`src/rtl/trap_controller_if.sv`:
```
// trap_controller_if: execute-stage, CSR-state and redirect signals exchanged between the
// pipeline/CSR file (master) and the machine-mode trap sequencer (slave).
interface trap_controller_if;
   // Execute-stage instruction and its decoded trap requests
   logic        ex_valid;
   logic [31:0] ex_pc;
   logic [31:0] ex_inst;
   logic        ex_fetch_misaligned;
   logic        ex_illegal;
   logic        ex_ebreak;
   logic        ex_ecall;
   logic        ex_mret;
   logic        csr_wen;
   // CSR state consumed by the sequencer
   logic [31:0] csr_mstatus;
   logic [31:0] csr_mie;
   logic [31:0] csr_mip;
   logic [31:0] csr_mtvec;
   logic [31:0] csr_mepc;
   // Sequencer outputs
   logic        ex_kill;
   logic        stall_n;
   logic        exception_occurred;
   logic        exception_returned;
   logic [31:0] new_mepc;
   logic [31:0] new_mcause;
   logic [31:0] new_mtval;
   logic        pc_redirect;
   logic [31:0] redirect_pc;

   modport master (
      output ex_valid, ex_pc, ex_inst, ex_fetch_misaligned, ex_illegal, ex_ebreak, ex_ecall,
             ex_mret, csr_wen, csr_mstatus, csr_mie, csr_mip, csr_mtvec, csr_mepc,
      input  ex_kill, stall_n, exception_occurred, exception_returned, new_mepc, new_mcause,
             new_mtval, pc_redirect, redirect_pc
   );

   modport slave (
      input  ex_valid, ex_pc, ex_inst, ex_fetch_misaligned, ex_illegal, ex_ebreak, ex_ecall,
             ex_mret, csr_wen, csr_mstatus, csr_mie, csr_mip, csr_mtvec, csr_mepc,
      output ex_kill, stall_n, exception_occurred, exception_returned, new_mepc, new_mcause,
             new_mtval, pc_redirect, redirect_pc
   );
endinterface

```
`src/rtl/trap_controller.sv`:
```
// trap_controller: machine-mode trap sequencer. Arbitrates interrupts, synchronous exceptions
// and mret at the execute/commit boundary, kills the instruction, stalls for two cycles
// (TRAP/RET then REDIRECT) and redirects fetch.
// Optional feature: define TRAP_VECTORED_EN for vectored interrupt targets (mtvec mode 2'b01).
module trap_controller #(
   // Boot-vector override hook; only used as the reset value of the redirect target.
   parameter logic [31:0] RESET_PC = 32'h0
) (
   input logic             clk,
   input logic             rst_sync,
   trap_controller_if.slave bus
);

   typedef enum logic [1:0] {StIdle, StTrap, StRet, StRedirect} state_e;

   state_e      state_q, state_d;
   logic        occurred_q, returned_q, redirect_q;
   logic [31:0] mepc_q, mcause_q, mtval_q, target_q;

   logic        irq_mei, irq_msi, irq_mti;
   logic        irq_ok, int_sel, exc_sel, trap_sel, ret_sel, detect;
   logic [31:0] sel_cause, sel_mtval, trap_base, trap_target, next_target;
   logic        unused_bits;

   // Only the three machine-level interrupt lines participate
   assign irq_mei = bus.csr_mie[11] & bus.csr_mip[11];
   assign irq_msi = bus.csr_mie[3] & bus.csr_mip[3];
   assign irq_mti = bus.csr_mie[7] & bus.csr_mip[7];

   // A pending CSR write may be updating mstatus/mie, so interrupts wait one cycle for it
   assign irq_ok   = bus.ex_valid & bus.csr_mstatus[3] & ~bus.csr_wen & (state_q == StIdle);
   assign int_sel  = irq_ok & (irq_mei | irq_msi | irq_mti);
   assign exc_sel  = bus.ex_valid & (bus.ex_fetch_misaligned | bus.ex_illegal |
                                     bus.ex_ebreak | bus.ex_ecall);
   assign trap_sel = int_sel | exc_sel;
   assign ret_sel  = bus.ex_valid & bus.ex_mret & ~trap_sel;
   assign detect   = (state_q == StIdle) & (trap_sel | ret_sel);

   // Cause and trap value of the winning trap source
   always_comb begin
      sel_cause = '0;
      sel_mtval = '0;
      if (int_sel) begin
         sel_cause[31] = 1'b1;
         if (irq_mei)      sel_cause[4:0] = 5'd11;
         else if (irq_msi) sel_cause[4:0] = 5'd3;
         else              sel_cause[4:0] = 5'd7;
      end else if (bus.ex_fetch_misaligned) begin
         sel_cause[4:0] = 5'd0;
         sel_mtval      = bus.ex_pc;
      end else if (bus.ex_illegal) begin
         sel_cause[4:0] = 5'd2;
         sel_mtval      = bus.ex_inst;
      end else if (bus.ex_ebreak) begin
         sel_cause[4:0] = 5'd3;
      end else if (bus.ex_ecall) begin
         sel_cause[4:0] = 5'd11;
      end
   end

   assign trap_base = {bus.csr_mtvec[31:2], 2'b00};

`ifdef TRAP_VECTORED_EN
   // Only interrupts vector; synchronous exceptions and modes 2'b1x use the base
   assign trap_target = (int_sel && (bus.csr_mtvec[1:0] == 2'b01)) ?
                        trap_base + {25'b0, sel_cause[4:0], 2'b00} : trap_base;
   assign unused_bits = ^{bus.csr_mstatus[31:4], bus.csr_mstatus[2:0],
                          bus.csr_mie[31:12], bus.csr_mie[10:8], bus.csr_mie[6:4],
                          bus.csr_mie[2:0], bus.csr_mip[31:12], bus.csr_mip[10:8],
                          bus.csr_mip[6:4], bus.csr_mip[2:0]};
`else
   assign trap_target = trap_base;
   assign unused_bits = ^{bus.csr_mstatus[31:4], bus.csr_mstatus[2:0],
                          bus.csr_mie[31:12], bus.csr_mie[10:8], bus.csr_mie[6:4],
                          bus.csr_mie[2:0], bus.csr_mip[31:12], bus.csr_mip[10:8],
                          bus.csr_mip[6:4], bus.csr_mip[2:0], bus.csr_mtvec[1:0]};
`endif

   assign next_target = trap_sel ? trap_target : bus.csr_mepc;

   // Next-state logic of the sequencer
   always_comb begin
      state_d = state_q;
      unique case (state_q)
         StIdle: begin
            if (trap_sel)     state_d = StTrap;
            else if (ret_sel) state_d = StRet;
         end
         StTrap:     state_d = StRedirect;
         StRet:      state_d = StRedirect;
         StRedirect: state_d = StIdle;
         default:    state_d = StIdle;
      endcase
   end

   // State register, registered pulses and trap record captured on the detect edge
   always_ff @(posedge clk) begin
      if (rst_sync) begin
         state_q    <= StIdle;
         occurred_q <= 1'b0;
         returned_q <= 1'b0;
         redirect_q <= 1'b0;
         mepc_q     <= '0;
         mcause_q   <= '0;
         mtval_q    <= '0;
         target_q   <= RESET_PC;
      end else begin
         state_q    <= state_d;
         occurred_q <= (state_d == StTrap);
         returned_q <= (state_d == StRet);
         redirect_q <= (state_d == StRedirect);
         if (detect) begin
            target_q <= next_target;
            if (trap_sel) begin
               mepc_q   <= bus.ex_pc;
               mcause_q <= sel_cause;
               mtval_q  <= sel_mtval;
            end
         end
      end
   end

   assign bus.ex_kill            = detect & ~rst_sync;
   assign bus.stall_n            = (state_q == StIdle);
   assign bus.exception_occurred = occurred_q;
   assign bus.exception_returned = returned_q;
   assign bus.new_mepc           = mepc_q;
   assign bus.new_mcause         = mcause_q;
   assign bus.new_mtval          = mtval_q;
   assign bus.pc_redirect        = redirect_q;
   assign bus.redirect_pc        = target_q;

endmodule

```
`src/flat_wrapper.sv`:
```
// flat-port wrapper written by rule: the top's interface ports become plain ports
module trap_controller_flat 
#(
                                                                                     
   parameter logic [31:0] RESET_PC = 32'h0
)
  (clk, rst_sync, bus_ex_valid, bus_ex_pc, bus_ex_inst, bus_ex_fetch_misaligned, bus_ex_illegal, bus_ex_ebreak, bus_ex_ecall, bus_ex_mret, bus_csr_wen, bus_csr_mstatus, bus_csr_mie, bus_csr_mip, bus_csr_mtvec, bus_csr_mepc, bus_ex_kill, bus_stall_n, bus_exception_occurred, bus_exception_returned, bus_new_mepc, bus_new_mcause, bus_new_mtval, bus_pc_redirect, bus_redirect_pc);
  trap_controller_if bus_i ();
  input logic clk;
  input logic rst_sync;
  input wire logic [$bits(bus_i.ex_valid)-1:0] bus_ex_valid;
  input wire logic [$bits(bus_i.ex_pc)-1:0] bus_ex_pc;
  input wire logic [$bits(bus_i.ex_inst)-1:0] bus_ex_inst;
  input wire logic [$bits(bus_i.ex_fetch_misaligned)-1:0] bus_ex_fetch_misaligned;
  input wire logic [$bits(bus_i.ex_illegal)-1:0] bus_ex_illegal;
  input wire logic [$bits(bus_i.ex_ebreak)-1:0] bus_ex_ebreak;
  input wire logic [$bits(bus_i.ex_ecall)-1:0] bus_ex_ecall;
  input wire logic [$bits(bus_i.ex_mret)-1:0] bus_ex_mret;
  input wire logic [$bits(bus_i.csr_wen)-1:0] bus_csr_wen;
  input wire logic [$bits(bus_i.csr_mstatus)-1:0] bus_csr_mstatus;
  input wire logic [$bits(bus_i.csr_mie)-1:0] bus_csr_mie;
  input wire logic [$bits(bus_i.csr_mip)-1:0] bus_csr_mip;
  input wire logic [$bits(bus_i.csr_mtvec)-1:0] bus_csr_mtvec;
  input wire logic [$bits(bus_i.csr_mepc)-1:0] bus_csr_mepc;
  output wire logic [$bits(bus_i.ex_kill)-1:0] bus_ex_kill;
  output wire logic [$bits(bus_i.stall_n)-1:0] bus_stall_n;
  output wire logic [$bits(bus_i.exception_occurred)-1:0] bus_exception_occurred;
  output wire logic [$bits(bus_i.exception_returned)-1:0] bus_exception_returned;
  output wire logic [$bits(bus_i.new_mepc)-1:0] bus_new_mepc;
  output wire logic [$bits(bus_i.new_mcause)-1:0] bus_new_mcause;
  output wire logic [$bits(bus_i.new_mtval)-1:0] bus_new_mtval;
  output wire logic [$bits(bus_i.pc_redirect)-1:0] bus_pc_redirect;
  output wire logic [$bits(bus_i.redirect_pc)-1:0] bus_redirect_pc;
  assign bus_i.ex_valid = bus_ex_valid;
  assign bus_i.ex_pc = bus_ex_pc;
  assign bus_i.ex_inst = bus_ex_inst;
  assign bus_i.ex_fetch_misaligned = bus_ex_fetch_misaligned;
  assign bus_i.ex_illegal = bus_ex_illegal;
  assign bus_i.ex_ebreak = bus_ex_ebreak;
  assign bus_i.ex_ecall = bus_ex_ecall;
  assign bus_i.ex_mret = bus_ex_mret;
  assign bus_i.csr_wen = bus_csr_wen;
  assign bus_i.csr_mstatus = bus_csr_mstatus;
  assign bus_i.csr_mie = bus_csr_mie;
  assign bus_i.csr_mip = bus_csr_mip;
  assign bus_i.csr_mtvec = bus_csr_mtvec;
  assign bus_i.csr_mepc = bus_csr_mepc;
  assign bus_ex_kill = bus_i.ex_kill;
  assign bus_stall_n = bus_i.stall_n;
  assign bus_exception_occurred = bus_i.exception_occurred;
  assign bus_exception_returned = bus_i.exception_returned;
  assign bus_new_mepc = bus_i.new_mepc;
  assign bus_new_mcause = bus_i.new_mcause;
  assign bus_new_mtval = bus_i.new_mtval;
  assign bus_pc_redirect = bus_i.pc_redirect;
  assign bus_redirect_pc = bus_i.redirect_pc;
  trap_controller #(.RESET_PC(RESET_PC)) u_core (.clk(clk), .rst_sync(rst_sync), .bus(bus_i));
endmodule
```
`config.mk`:
```
export PLATFORM = asap7
export DESIGN_NAME = trap_controller_flat
export DESIGN_NICKNAME = d
export VERILOG_FILES = /design/src/rtl/trap_controller_if.sv /design/src/rtl/trap_controller.sv /design/src/flat_wrapper.sv
export SDC_FILE = /design/constraint.sdc
export NUM_CORES = 1
export LEC_CHECK = 0
export BUFFER_PORTS_ARGS = -buffer_cell BUFx3_ASAP7_75t_R
export CORE_MARGIN = 1
export CORE_UTILIZATION = 41
export CORNER = BC
export CTS_CLUSTER_DIAMETER = 20
export DETAILED_ROUTE_END_ITERATION = 8
export GPL_TIMING_DRIVEN = 0
export PLACE_DENSITY = 0.79
export SYNTH_ARGS = -nofsm -noshare
export SYNTH_HDL_FRONTEND = slang
export SYNTH_SLANG_ARGS = --single-unit
```
`constraint.sdc`:
```
# times in ps, capacitances in fF
create_clock -name clk -period 220 [get_ports clk]
set_clock_uncertainty 5 [all_clocks]
set_input_delay 11 -clock clk [delete_from_list [all_inputs] [get_ports clk]]
set_output_delay 11 -clock clk [all_outputs]
set_load 2 [all_outputs]
```
* Word-level counts from Yosys, hierarchy flattened
Cells that the tools add are included.
** Storage, ports and cells
- ROM bits :: 0
- Input port bits :: 233
- RAM bits :: 0
- Bits in latches :: 0
- Memories kept :: 0
- Bits in registers :: 107
- Word-level logic and storage cells :: 54
** Operators by class
- Shifts and indexed selects :: 0
- Add/sub/neg operators :: 0
- Bitwise logic cells :: 22
- Reductions and logical operators :: 3
- Muxes and demuxes :: 15
- Equal/unequal tests :: 6
- $lt $le $gt $ge :: 0
- Divide/modulo/power cells :: 0
- $mul :: 0
** Operator list (number)
- 2-to-1 mux 32 bit :: 4
- 2-to-1 mux 5 bit :: 5
- AND 1 bit :: 12
- == test 2 bit, second input constant :: 4
- OR 1 bit :: 7
- case mux 2 bit (3 select lines) :: 1
- == test 2 x 1 -> 1 bit, second input constant :: 2
- 2-to-1 mux 2 bit :: 2
- 2-to-1 mux 4 bit :: 1
- 2-to-1 mux 3 bit :: 1
- NOT 1 bit :: 3
- zero test 2 bit :: 1
- AND reduction 2 bit :: 1
- OR reduction 2 bit :: 1
- 2-to-1 mux 1 bit :: 1

* Logic depth before layout (Yosys ltp)
Gate-level depths: netlist of run 1.
- Depth in word-level cells :: 11
- Mapped depth :: 9
- Mapped depth without buffers :: 6

* Least setup slack after synthesis of run 1
Ideal clock, no wire load.
- Path type :: register to register
- Start point :: register u_core.state_q[0]
- End point :: register u_core.target_q[2], in the netlist u_core.bus.redirect_pc[2]
- Arrival time :: 205.2 ps
- Period minus slack after synthesis :: 225.5 ps
- Slack :: -5.5 ps
- Stages on the path, launching flop included :: 9
- Cell sequence :: DFFHQNx1 > NAND2x2 > INVx3 > AND5x1 > BUFx6f > BUFx6f > OA21x2 > BUFx2 > OA211x2
** Between the ends
- Cells in the longest elaborated chain, start to end :: 8
** RTL lines
- start, declared :: RTL line trap_controller.sv:16 : state_e state_q, state_d;
- start signal, assigned :: RTL line trap_controller.sv:99 : state_q <= StIdle;
- start signal, assigned :: RTL line trap_controller.sv:108 : state_q <= state_d;
- zero test 2 bit (*)
- net bus_stall_n :: RTL line flat_wrapper.sv:26 : output wire logic [$bits(bus_i.stall_n)-1:0] bus_stall_n;
- AND 1 bit :: RTL line trap_controller.sv:31 : assign irq_ok = bus.ex_valid & bus.csr_mstatus[3] & ~bus.csr_wen & (state_q == StIdle);
- AND 1 bit :: RTL line trap_controller.sv:32 : assign int_sel = irq_ok & (irq_mei | irq_msi | irq_mti);
- OR 1 bit :: RTL line trap_controller.sv:35 : assign trap_sel = int_sel | exc_sel;
- NOT 1 bit :: RTL line trap_controller.sv:36 : assign ret_sel = bus.ex_valid & bus.ex_mret & ~trap_sel;
- AND 1 bit :: RTL line trap_controller.sv:36
- OR 1 bit :: RTL line trap_controller.sv:37 : assign detect = (state_q == StIdle) & (trap_sel | ret_sel);
- AND 1 bit :: RTL line trap_controller.sv:37
- end signal, assigned :: RTL line trap_controller.sv:113 : target_q <= next_target;
- end, declared :: RTL line trap_controller.sv:18 : logic [31:0] mepc_q, mcause_q, mtval_q, target_q;
Mark *: on every way through the listed nets, which the timed path passes. The rest lies on a longest branch.
A chain may end at the register's enable or synchronous reset.

* Final worst setup path of run 1
- Start point :: register u_core.state_q[0]
- End point :: output bus_ex_kill
** Between the ends
- Cells in the longest elaborated chain, start to end :: 9
** RTL lines
- zero test 2 bit (*) :: RTL line trap_controller.sv:31, trap_controller.sv:37
- AND 1 bit :: RTL line trap_controller.sv:31
- AND 1 bit :: RTL line trap_controller.sv:32
- OR 1 bit :: RTL line trap_controller.sv:35
- NOT 1 bit :: RTL line trap_controller.sv:36
- AND 1 bit :: RTL line trap_controller.sv:36
- OR 1 bit :: RTL line trap_controller.sv:37
- AND 1 bit (*) :: RTL line trap_controller.sv:37
- AND 1 bit (*) :: RTL line trap_controller.sv:123 : assign bus.ex_kill = detect & ~rst_sync;
- end, declared :: RTL line flat_wrapper.sv:25 : output wire logic [$bits(bus_i.ex_kill)-1:0] bus_ex_kill;
Every way passes the cells marked *; elsewhere a longest branch is shown, timed or not.

==> flow_metrics.env, run 1 <==
export IMPL_fillers=810
export IMPL_fmax_ghz=4.102
export IMPL_grt_pass1_wl_um=3674
export IMPL_setup_ws_ps=-23.78
export IMPL_syn_area_um2=75.16
export IMPL_worstHoldPathCells=5
export IMPL_rsz0062_at_grt="true"
export IMPL_violations="negative setup slack"
export IMPL_dp_hpwl_um=1672
export IMPL_yosys_area_share_simple_pct=14.16
export IMPL_vias=7863
export IMPL_grt_start_max_net_pins=19
export IMPL_viasPerCell=6.520
export IMPL_drt_initial_drc_count=152
export IMPL_critPathCaptureType="output pin"
export IMPL_slew_headroom_pct=83.01
export IMPL_synth_top_area_share_pct=41.13
export IMPL_hold_viol=0
export IMPL_synthCells=587
export IMPL_timing_final_crit_share_pct=110.8
export IMPL_peakVddDrop_uv=7634
export IMPL_area_growth_pct=62.37
export IMPL_fp_coreArea_um2=178.6
export IMPL_ys_seq_area_share_pct=41.13
export IMPL_ys_top_cells_by_area="DFFHQNx1, OA211x2, OR2x2, OAI22x1, INVx1"
export IMPL_cts_tree="built"
export IMPL_globalRouteOverflowTotal=0
export IMPL_crit_arrival_ps=228
export IMPL_setup_viol=14
export IMPL_cp_start_kind="flop"
export IMPL_drive_gt1_share_pct=64.35
export IMPL_initial_utilization_pct=42.08
export IMPL_boundaryPins=366
export IMPL_wl_um=2503
export IMPL_cts_root_buf="BUFx4"
export IMPL_yosys_warnings=1
export IMPL_hold_slack_ps=1.294
export IMPL_cts_max_level=3
export IMPL_hp_class="input pin to flop"
export IMPL_gp_congestion=0.5642
export IMPL_synthAdderAreaFrac_pct=0
export IMPL_worstMarginPinSlew_ps=54.37
export IMPL_synth_largest_area_cell="DFFHQNx1"
export IMPL_multi_input_area_um2=33.24
export IMPL_regArea_um2=30.91
export IMPL_syn_area_per_cell_um2=0.1280
export IMPL_firstDrtPassIters=4
export IMPL_clk_path_buf_depth=2
export IMPL_ff2ff_path_depth=9
export IMPL_dpl_cell_area_um2=100.8
export IMPL_ys_seq_elements=106
export IMPL_die_area_um2=241.5
export IMPL_synth_xor_area_share_pct=0.2134
export IMPL_required_ps=204
export IMPL_netlist_cell_type_count=28
export IMPL_insertion_delay_ps=50
export IMPL_cts_made_buffers=9
export IMPL_grt_pass1_vias=7185
export IMPL_synth_compound_area_share_pct=29.47
export IMPL_track_usage_pct=11.82
export IMPL_p_leak_nw=81.25
export IMPL_antenna_left=0
export IMPL_die_w_um=15.54
export IMPL_clock_sinks=106
export IMPL_outcome="finished, violations left"
export IMPL_drc=0
export IMPL_fin_nets=1336
export IMPL_yosysMostFrequentCell="INVx1"
export IMPL_async_flop_share_pct=0
export IMPL_path_max_fanout=3
export IMPL_die_y_um=15.54
export IMPL_synthFlopType="DFFHQNx1"
export IMPL_worstSetupPathType="flop to output pin"
export IMPL_powerDensity_nw_per_um2=25040
export IMPL_design_area_um2=122.0
export IMPL_maxCapViolations=0
export IMPL_postLayoutCoreUtil_pct=68.33
export IMPL_slew_viol_final=0
export IMPL_clkTransAtPathRegs_ps=24
export IMPL_synth_comb_area_leader="compound AO/OA/AOI/OAI gates"
export IMPL_period_minus_slack_ps=243.8
export IMPL_numPortBuffers=246
export IMPL_synthTopCellsByCount="INVx1, DFFHQNx1, BUFx2, OR2x2, OA211x2"
export IMPL_power_w=0.003056
export IMPL_antenna_cells=0
export IMPL_rows=49
export IMPL_routedWlPerCell_um=2.075
routing by layer:
metal  wire length (µm)  vias to the layer above  GRT usage (%)
M7                    0                        -              0
M6                    0                        0              0
M5                  137                        0          4.720
M4                  367                      132          5.561
M3                 1188                      668          22.82
M2                  809                     4033          24.89
M1                    -                     3030              -
per-stage QoR:
step	worst slack [ps]	cells	TNS (ps)
after detailed placement	-24.27	957	-1504
final	-23.78	1206	-36.79
after global placement	-24.52	957	-1479
after floorplan	-1.062	613	-30.21
after global routing	-32.15	1206	-250.8
after CTS	-22.37	1180	-22.37
path summary, 6_finish.rpt:
path | slack, ps | endpoint | start
setup reg to reg | -2 | u_core.bus.redirect_pc[17] | u_core.state_q[0]
setup / recovery | -24 | bus_ex_kill | u_core.state_q[0]
hold reg to reg | 31 | u_core.bus.new_mtval[1] | u_core.bus.new_mtval[1]
hold / removal | 1 | u_core.bus.new_mcause[3] | bus_csr_mie[11]
layout make-up:
type,instances,area share (%)
repair buffers,479,31.89
multi-input cells,289,27.24
flip-flops and latches,106,25.33
plain buffers,78,6.010
inverters,113,4.074
well taps,98,2.342
clock buffers,13,1.685
tie cells,27,0.9677
clock inverters,3,0.4659
repair_timing:
action / in CTS / in global routing
setup endpoints to repair: 90 / 73
endpoints found under the hold margin: 73 / 21
pin swaps: 3 / 5
hold buffers: 197 / 22
resized for setup: 17 / 15
setup buffers: 9 / 3
gates cloned: 1 / 1
placed cells by master (no fill, tap or decap), types with 2 or more instances in the layout:
cell type,synthesis,final
NAND2x1,5,4
AO21x1,4,4
AND4x1,2,2
BUFx12f,0,3
AND2x4,1,2
NAND2x2,1,2
TIELOx1,1,27
INVx1,112,112
AOI22x1,33,33
OR3x1,2,2
OAI22x1,34,34
DFFHQNx1,106,106
OR2x2,63,63
OA211x2,61,61
BUFx2,63,272
OA21x2,3,3
BUFx3,8,262
OR4x1,32,32
BUFx4,0,9
BUFx6f,6,13
AND2x2,6,5
BUFx4f,1,7
BUFx12,0,3
AO32x1,36,36
where the power goes:
part,switching (W),internal (W),total [W]
clock network,0.000273,0.000265,0.000538
logic,0.000652,0.000785,0.00144
registers,0.0000679,0.00101,0.00108
cells by family after synthesis:
kind of cell	after synthesis
compound gates	174
xor+xnor	1
buf+inv	191
flops	106
other cells	1
simple gates	114
state kept, by name, summed over array words and instances (netlist names):
name,cells
u_core.bus.new_mtval,32
u_core.bus.new_mepc,32
u_core.bus.exception_returned,1
u_core.state_q,2
u_core.bus.pc_redirect,1
u_core.bus.exception_occurred,1
u_core.bus.redirect_pc,32
u_core.bus.new_mcause,5
critical path: stages, from the launching register on:
cell and delay (ps):
DFFHQNx1 48, NAND2x2 11, INVx3 7, AND5x2 26, BUFx6f 15, BUFx12f 11
OA21x2 18, BUFx6f 14, AND2x4 13, BUFx6f 11
Note: power is estimated with default switching activity, not from simulation.
==> run 2: changes to the inputs <==
RECOVER_POWER = 50   (was not set)
==> run 2 against run 1 <==
Against the previous run:
- the run still ends with negative setup slack unresolved
- hold slack better by 0.074 ps
- non-clock buffer count stayed put
- largest cell class unchanged
- combinational power is 3% lower
- via count is 1.1% lower
- sequential share of layout area is 0.18 points higher
- maximum frequency hardly changed
- register-to-register slack hardly changed
- design area is 0.69% lower
- flip-flop and latch count stayed put
==> flow_metrics.env, run 2 (same netlist as run 1, synthesis figures left out) <==
export IMPL_outcome="finished, violations left"
export IMPL_violations="negative setup slack"
export IMPL_globalRouteOverflowTotal=0
export IMPL_die_y_um=15.54
export IMPL_setup_ws_ps=-23.70
export IMPL_worstMarginPinSlew_ps=53.24
export IMPL_area_growth_pct=61.24
export IMPL_drc=0
export IMPL_cts_made_buffers=9
export IMPL_setup_tns_ps=-34.86
export IMPL_die_area_um2=241.5
export IMPL_p_leak_nw=79.67
export IMPL_period_minus_slack_ps=243.7
export IMPL_initial_utilization_pct=42.08
export IMPL_cts_max_level=3
export IMPL_insertion_delay_ps=50
export IMPL_crit_arrival_ps=228
export IMPL_wl_um=2504
export IMPL_maxCapViolations=0
export IMPL_drive_gt1_share_pct=64.35
export IMPL_rows=49
export IMPL_cpPeakStageDelay_ps=48
export IMPL_fp_coreArea_um2=178.6
export IMPL_firstDrtPassIters=4
export IMPL_vias=7774
export IMPL_clock_sinks=106
export IMPL_clkTransAtPathRegs_ps=24
export IMPL_track_usage_pct=11.82
export IMPL_grt_start_max_net_pins=19
export IMPL_ff2ff_path_depth=9
export IMPL_fin_nets=1336
export IMPL_timing_final_crit_share_pct=110.8
export IMPL_setup_viol=13
export IMPL_required_ps=204
export IMPL_cts_tree="built"
export IMPL_fillers=848
export IMPL_worstSetupPathType="flop to output pin"
export IMPL_antenna_cells=0
export IMPL_dp_hpwl_um=1672
export IMPL_viasPerCell=6.446
export IMPL_gp_congestion=0.5642
export IMPL_grt_pass1_wl_um=3674
export IMPL_critPathTopFamily="buffers and inverters"
export IMPL_slew_headroom_pct=83.36
export IMPL_numPortBuffers=246
export IMPL_power_w=0.003015
export IMPL_die_w_um=15.54
export IMPL_fmax_ghz=4.103
export IMPL_dr_wl_m4_um=370
export IMPL_clk_path_buf_depth=2
export IMPL_peakVddDrop_uv=7207
export IMPL_layout_commonest_cell="BUFx2"
export IMPL_cp_cell_sequence="NAND2x2, INVx3, AND5x2, BUFx6f, BUFx12f, OA21x2, BUFx6f, AND2x4, BUFx6f"
export IMPL_worstHoldPathCells=5
export IMPL_hold_viol=0
export IMPL_grt_pass1_vias=7185
export IMPL_rsz0062_at_grt="true"
export IMPL_wl_m2_um=811
export IMPL_final_cell_mix="BUFx2, BUFx3, INVx1"
export IMPL_drt_initial_drc_count=141
export IMPL_boundaryPins=366
export IMPL_slew_viol_final=0
export IMPL_routedWlPerCell_um=2.076
export IMPL_crit_top_cell="BUFx6f"
export IMPL_path_max_fanout=3
export IMPL_hp_class="input pin to flop"
export IMPL_cts_root_buf="BUFx4"
export IMPL_antenna_left=0
export IMPL_powerDensity_nw_per_um2=24880
export IMPL_slowest_stage="DFFHQNx1"
export IMPL_routed_wl_m3_um=1184
export IMPL_crit_buf_inv=5
export IMPL_cp_num_cells=9
export IMPL_critPathCaptureType="output pin"
export IMPL_cp_start_kind="flop"
==> run 2: metrics by stage <==
stage,std cells,util (%),hold slack [ps],area (µm²),setup slack [ps]
final,1206,67.85,1.367,121.2,-23.70
after CTS,1180,66.91,-10.49,119.5,-22.37
after detailed placement,957,56.44,21.03,100.8,-24.27
after floorplan,613,-,7.676,76.43,-1.062
after global routing,1206,67.85,0.6032,121.2,-32.15
after global placement,957,56.44,21.06,100.8,-24.52
==> run 2: routing by layer <==
metal	part of all wire, %	vias up	track usage [%]
M7	0	-	0
M6	0	0	0
M5	5.5	0	4.720
M4	15	129	5.561
M3	47	636	22.82
M2	32	3979	24.89
M1	-	3030	-
==> run 2: final timing paths <==
path | slack (ps) | endpoint | from
hold reg to reg | 31 | u_core.bus.new_mtval[30] | u_core.bus.new_mtval[30]
setup reg to reg | -2 | u_core.bus.redirect_pc[17] | u_core.state_q[0]
setup / recovery | -24 | bus_ex_kill | u_core.state_q[0]
hold / removal | 1 | u_core.bus.new_mcause[3] | bus_csr_mie[11]
==> run 2: worst min-delay path, stage by stage <==
cell and delay, ps:
BUFx3 11, NAND2x1 10, BUFx2 14, OAI21x1 6, AO32x1 18
==> run 2: cell type report <==
type,instances,area [µm²],area share [%]
flip-flops and latches,106,30.91,25.51
repair buffers,479,38.07,31.41
plain buffers,78,7.334,6.051
clock inverters,3,0.5686,0.4692
well taps,98,2.858,2.358
inverters,113,4.972,4.103
clock buffers,13,2.056,1.696
multi-input cells,289,33.24,27.43
tie cells,27,1.181,0.9745
==> run 2: power by group <==
group          switching (W)  leakage (nW)  internal, W
Sequential         0.0000678          17.3      0.00101
Clock               0.000273          2.13     0.000265
Combinational       0.000648          60.3     0.000747
==> run 2: repair_timing <==
action,4_1_cts,5_1_grt
endpoints found under the setup margin,90,73
setup buffers,9,3
endpoints found under the hold margin,73,21
resized for setup,17,15
cloned,1,1
pin swaps,3,5
hold buffers,197,22
==> run 3: changes to the inputs <==
CORE_ASPECT_RATIO = 0.75   (was not set)
==> run 3 against run 2 <==
Against the previous run:
- the flow still finishes with violations (negative setup slack)
- critical path depth is 1 lower
- global-route usage is 0.20 points higher
- flip-flop and latch count stayed put
- final cell count is 0.58% lower
- sequential share of layout area is 0.089 points higher
- maximum frequency is 5.0% higher
- critical path type unchanged
==> flow_metrics.env, run 3 (same netlist as run 1, synthesis figures left out) <==
export IMPL_peakVddDrop_uv=12290
export IMPL_clkTransAtPathRegs_ps=24
export IMPL_rows=43
export IMPL_firstDrtPassIters=4
export IMPL_grt_start_max_net_pins=19
export IMPL_min_from="bus_ex_inst[18]"
export IMPL_required_ps=204
export IMPL_setup_viol=29
export IMPL_power_frac_clock_pct=15.4
export IMPL_fin_cells=1199
export IMPL_final_cell_mix="BUFx2, BUFx3, INVx1"
export IMPL_drc=0
export IMPL_area_growth_pct=60.68
export IMPL_dp_hpwl_um=1656
export IMPL_wl_um=2548
export IMPL_slew_viol_final=0
export IMPL_clk_path_buf_depth=2
export IMPL_antenna_cells=0
export IMPL_worstMarginPinSlew_ps=56.97
export IMPL_routedWlPerCell_um=2.125
export IMPL_path_max_fanout=3
export IMPL_maxCapViolations=0
export IMPL_gp_congestion=0.5659
export IMPL_globalRouteOverflowTotal=0
export IMPL_critPathCaptureType="output pin"
export IMPL_power_w=0.002930
export IMPL_clock_sinks=106
export IMPL_cts_root_buf="BUFx4"
export IMPL_p_comb_share_pct=47.7
export IMPL_hold_viol=0
export IMPL_slew_headroom_pct=82.20
export IMPL_setup_ws_ps=-12.18
export IMPL_cts_tree="built"
export IMPL_fillers=928
export IMPL_drt_initial_drc_count=129
export IMPL_die_area_um2=242.0
export IMPL_boundaryPins=366
export IMPL_reg2reg_from="u_core.state_q[1]"
export IMPL_outcome="finished, violations left"
export IMPL_cts_max_level=3
export IMPL_layout_commonest_cell="BUFx2"
export IMPL_worstSetupPathType="flop to output pin"
export IMPL_initial_utilization_pct=41.48
export IMPL_viasPerCell=6.525
export IMPL_fin_nets=1341
export IMPL_p_sw_w=0.0009881
export IMPL_grt_pass1_vias=7412
export IMPL_p_seq_share_pct=36.8
export IMPL_place_inst=945
export IMPL_worstSetupEndpoint="bus_ex_kill"
export IMPL_dr_wl_m4_um=340
export IMPL_die_y_um=13.73
export IMPL_powerDensity_nw_per_um2=24260
export IMPL_cts_made_buffers=9
export IMPL_rsz0062_at_grt="true"
export IMPL_fp_coreArea_um2=181.2
export IMPL_timing_final_crit_share_pct=105.5
export IMPL_insertion_delay_ps=50
export IMPL_antenna_left=0
export IMPL_power_share_switching_pct=33.72
export IMPL_crit_start="u_core.state_q[0]"
export IMPL_p_int_w=0.001942
export IMPL_vias=7823
export IMPL_cp_start_kind="flop"
export IMPL_track_usage_pct=12.03
export IMPL_wl_m2_um=917
export IMPL_r2r_end="u_core.bus.new_mtval[10]"
export IMPL_fmax_ghz=4.307
export IMPL_reg2reg_setup_slack_ps=-11
export IMPL_p_leak_nw=79.58
export IMPL_drive_gt1_share_pct=64.51
export IMPL_numPortBuffers=246
export IMPL_ff2ff_path_depth=9
export IMPL_routed_wl_m3_um=1116
export IMPL_hp_class="input pin to flop"
export IMPL_violations="negative setup slack"
export IMPL_period_minus_slack_ps=232.2
export IMPL_crit_arrival_ps=216
export IMPL_grt_pass1_wl_um=3712
export IMPL_die_w_um=17.63
==> run 3: cell types whose count changed in the layout (fill, tap and decap cells not counted), moves of 2 or more <==
cell / change
BUFx12: -3
INVx3: +3
BUFx4f: -3
BUFx3: +2
BUFx2: +6
==> run 3: power groups by stage <==
stage                     sequential (W)  clock (W)  combinational [W]
after floorplan                  0.00111          0           0.000821
after global placement           0.00111          0            0.00124
after detailed placement         0.00111          0            0.00124
after CTS                        0.00108   0.000455            0.00140
after global routing             0.00109   0.000473            0.00145
final                            0.00108   0.000453            0.00140
==> run 3: final cells by class <==
class | count | area, µm² | share of cell area, %
sequential | 106 | 30.91 | 25.59
inverter | 113 | 4.972 | 4.117
clock buffer | 10 | 1.356 | 1.123
buffer | 75 | 6.867 | 5.686
multi-input combinational | 289 | 33.29 | 27.56
tie | 27 | 1.181 | 0.9779
tap | 86 | 2.508 | 2.077
clock inverter | 6 | 0.7727 | 0.6399
timing repair buffer | 487 | 38.91 | 32.22
==> run 3: worst min-delay path by stage <==
stage	end	slack [ps]	cells after the start
after CTS	u_core.bus.new_mtval[8]	-23	4
after global placement	u_core.bus.new_mtval[18]	21	3
after floorplan	u_core.bus.new_mtval[18]	8	2
after global routing	u_core.bus.new_mtval[16]	-0.7	6
final	u_core.bus.new_mtval[18]	2	6
after detailed placement	u_core.bus.new_mtval[18]	22	3
==> run 3: timing repair <==
item                                    4_1_cts  5_1_grt
pin swaps                                     5        5
cloned                                        0        4
resized for setup                            18       11
endpoints found under the setup margin       90       71
setup buffers                                11        7
endpoints found under the hold margin        73       19
hold buffers                                196       23
==> run 3: through the flow <==
stage | utilization (%) | hold WS, ps | setup slack (ps) | instance area (µm²) | TNS [ps]
detailed placement | 55.44 | 21.51 | -21.70 | 100.5 | -1394
finish | 66.65 | 1.905 | -12.18 | 120.8 | -211.3
CTS | 65.62 | -22.65 | -21.95 | 118.9 | -21.95
global placement | 55.44 | 21.35 | -22.04 | 100.5 | -1377
global route | 66.65 | -0.6547 | -19.86 | 120.8 | -439.3
floorplan | - | 7.676 | -1.062 | 76.43 | -30.21
==> run 3: layer usage <==
layer / track usage (%) / vias up / part of all wire (%)
M4: 5.935 / 178 / 13
M6: 0 / 0 / 0
M2: 26.24 / 3995 / 36
M5: 4.995 / 0 / 6.8
M1: - / 3040 / -
M7: 0 / - / 0
M3: 22.13 / 610 / 44
==> run 3: critical path: stages (launching register included) <==
cell	delay, ps
DFFHQNx1	48
NAND2x2	11
INVx3	7
AND5x2	25
BUFx6f	14
BUFx12f	11
OA21x2	19
AND2x4	16
BUFx6f	11
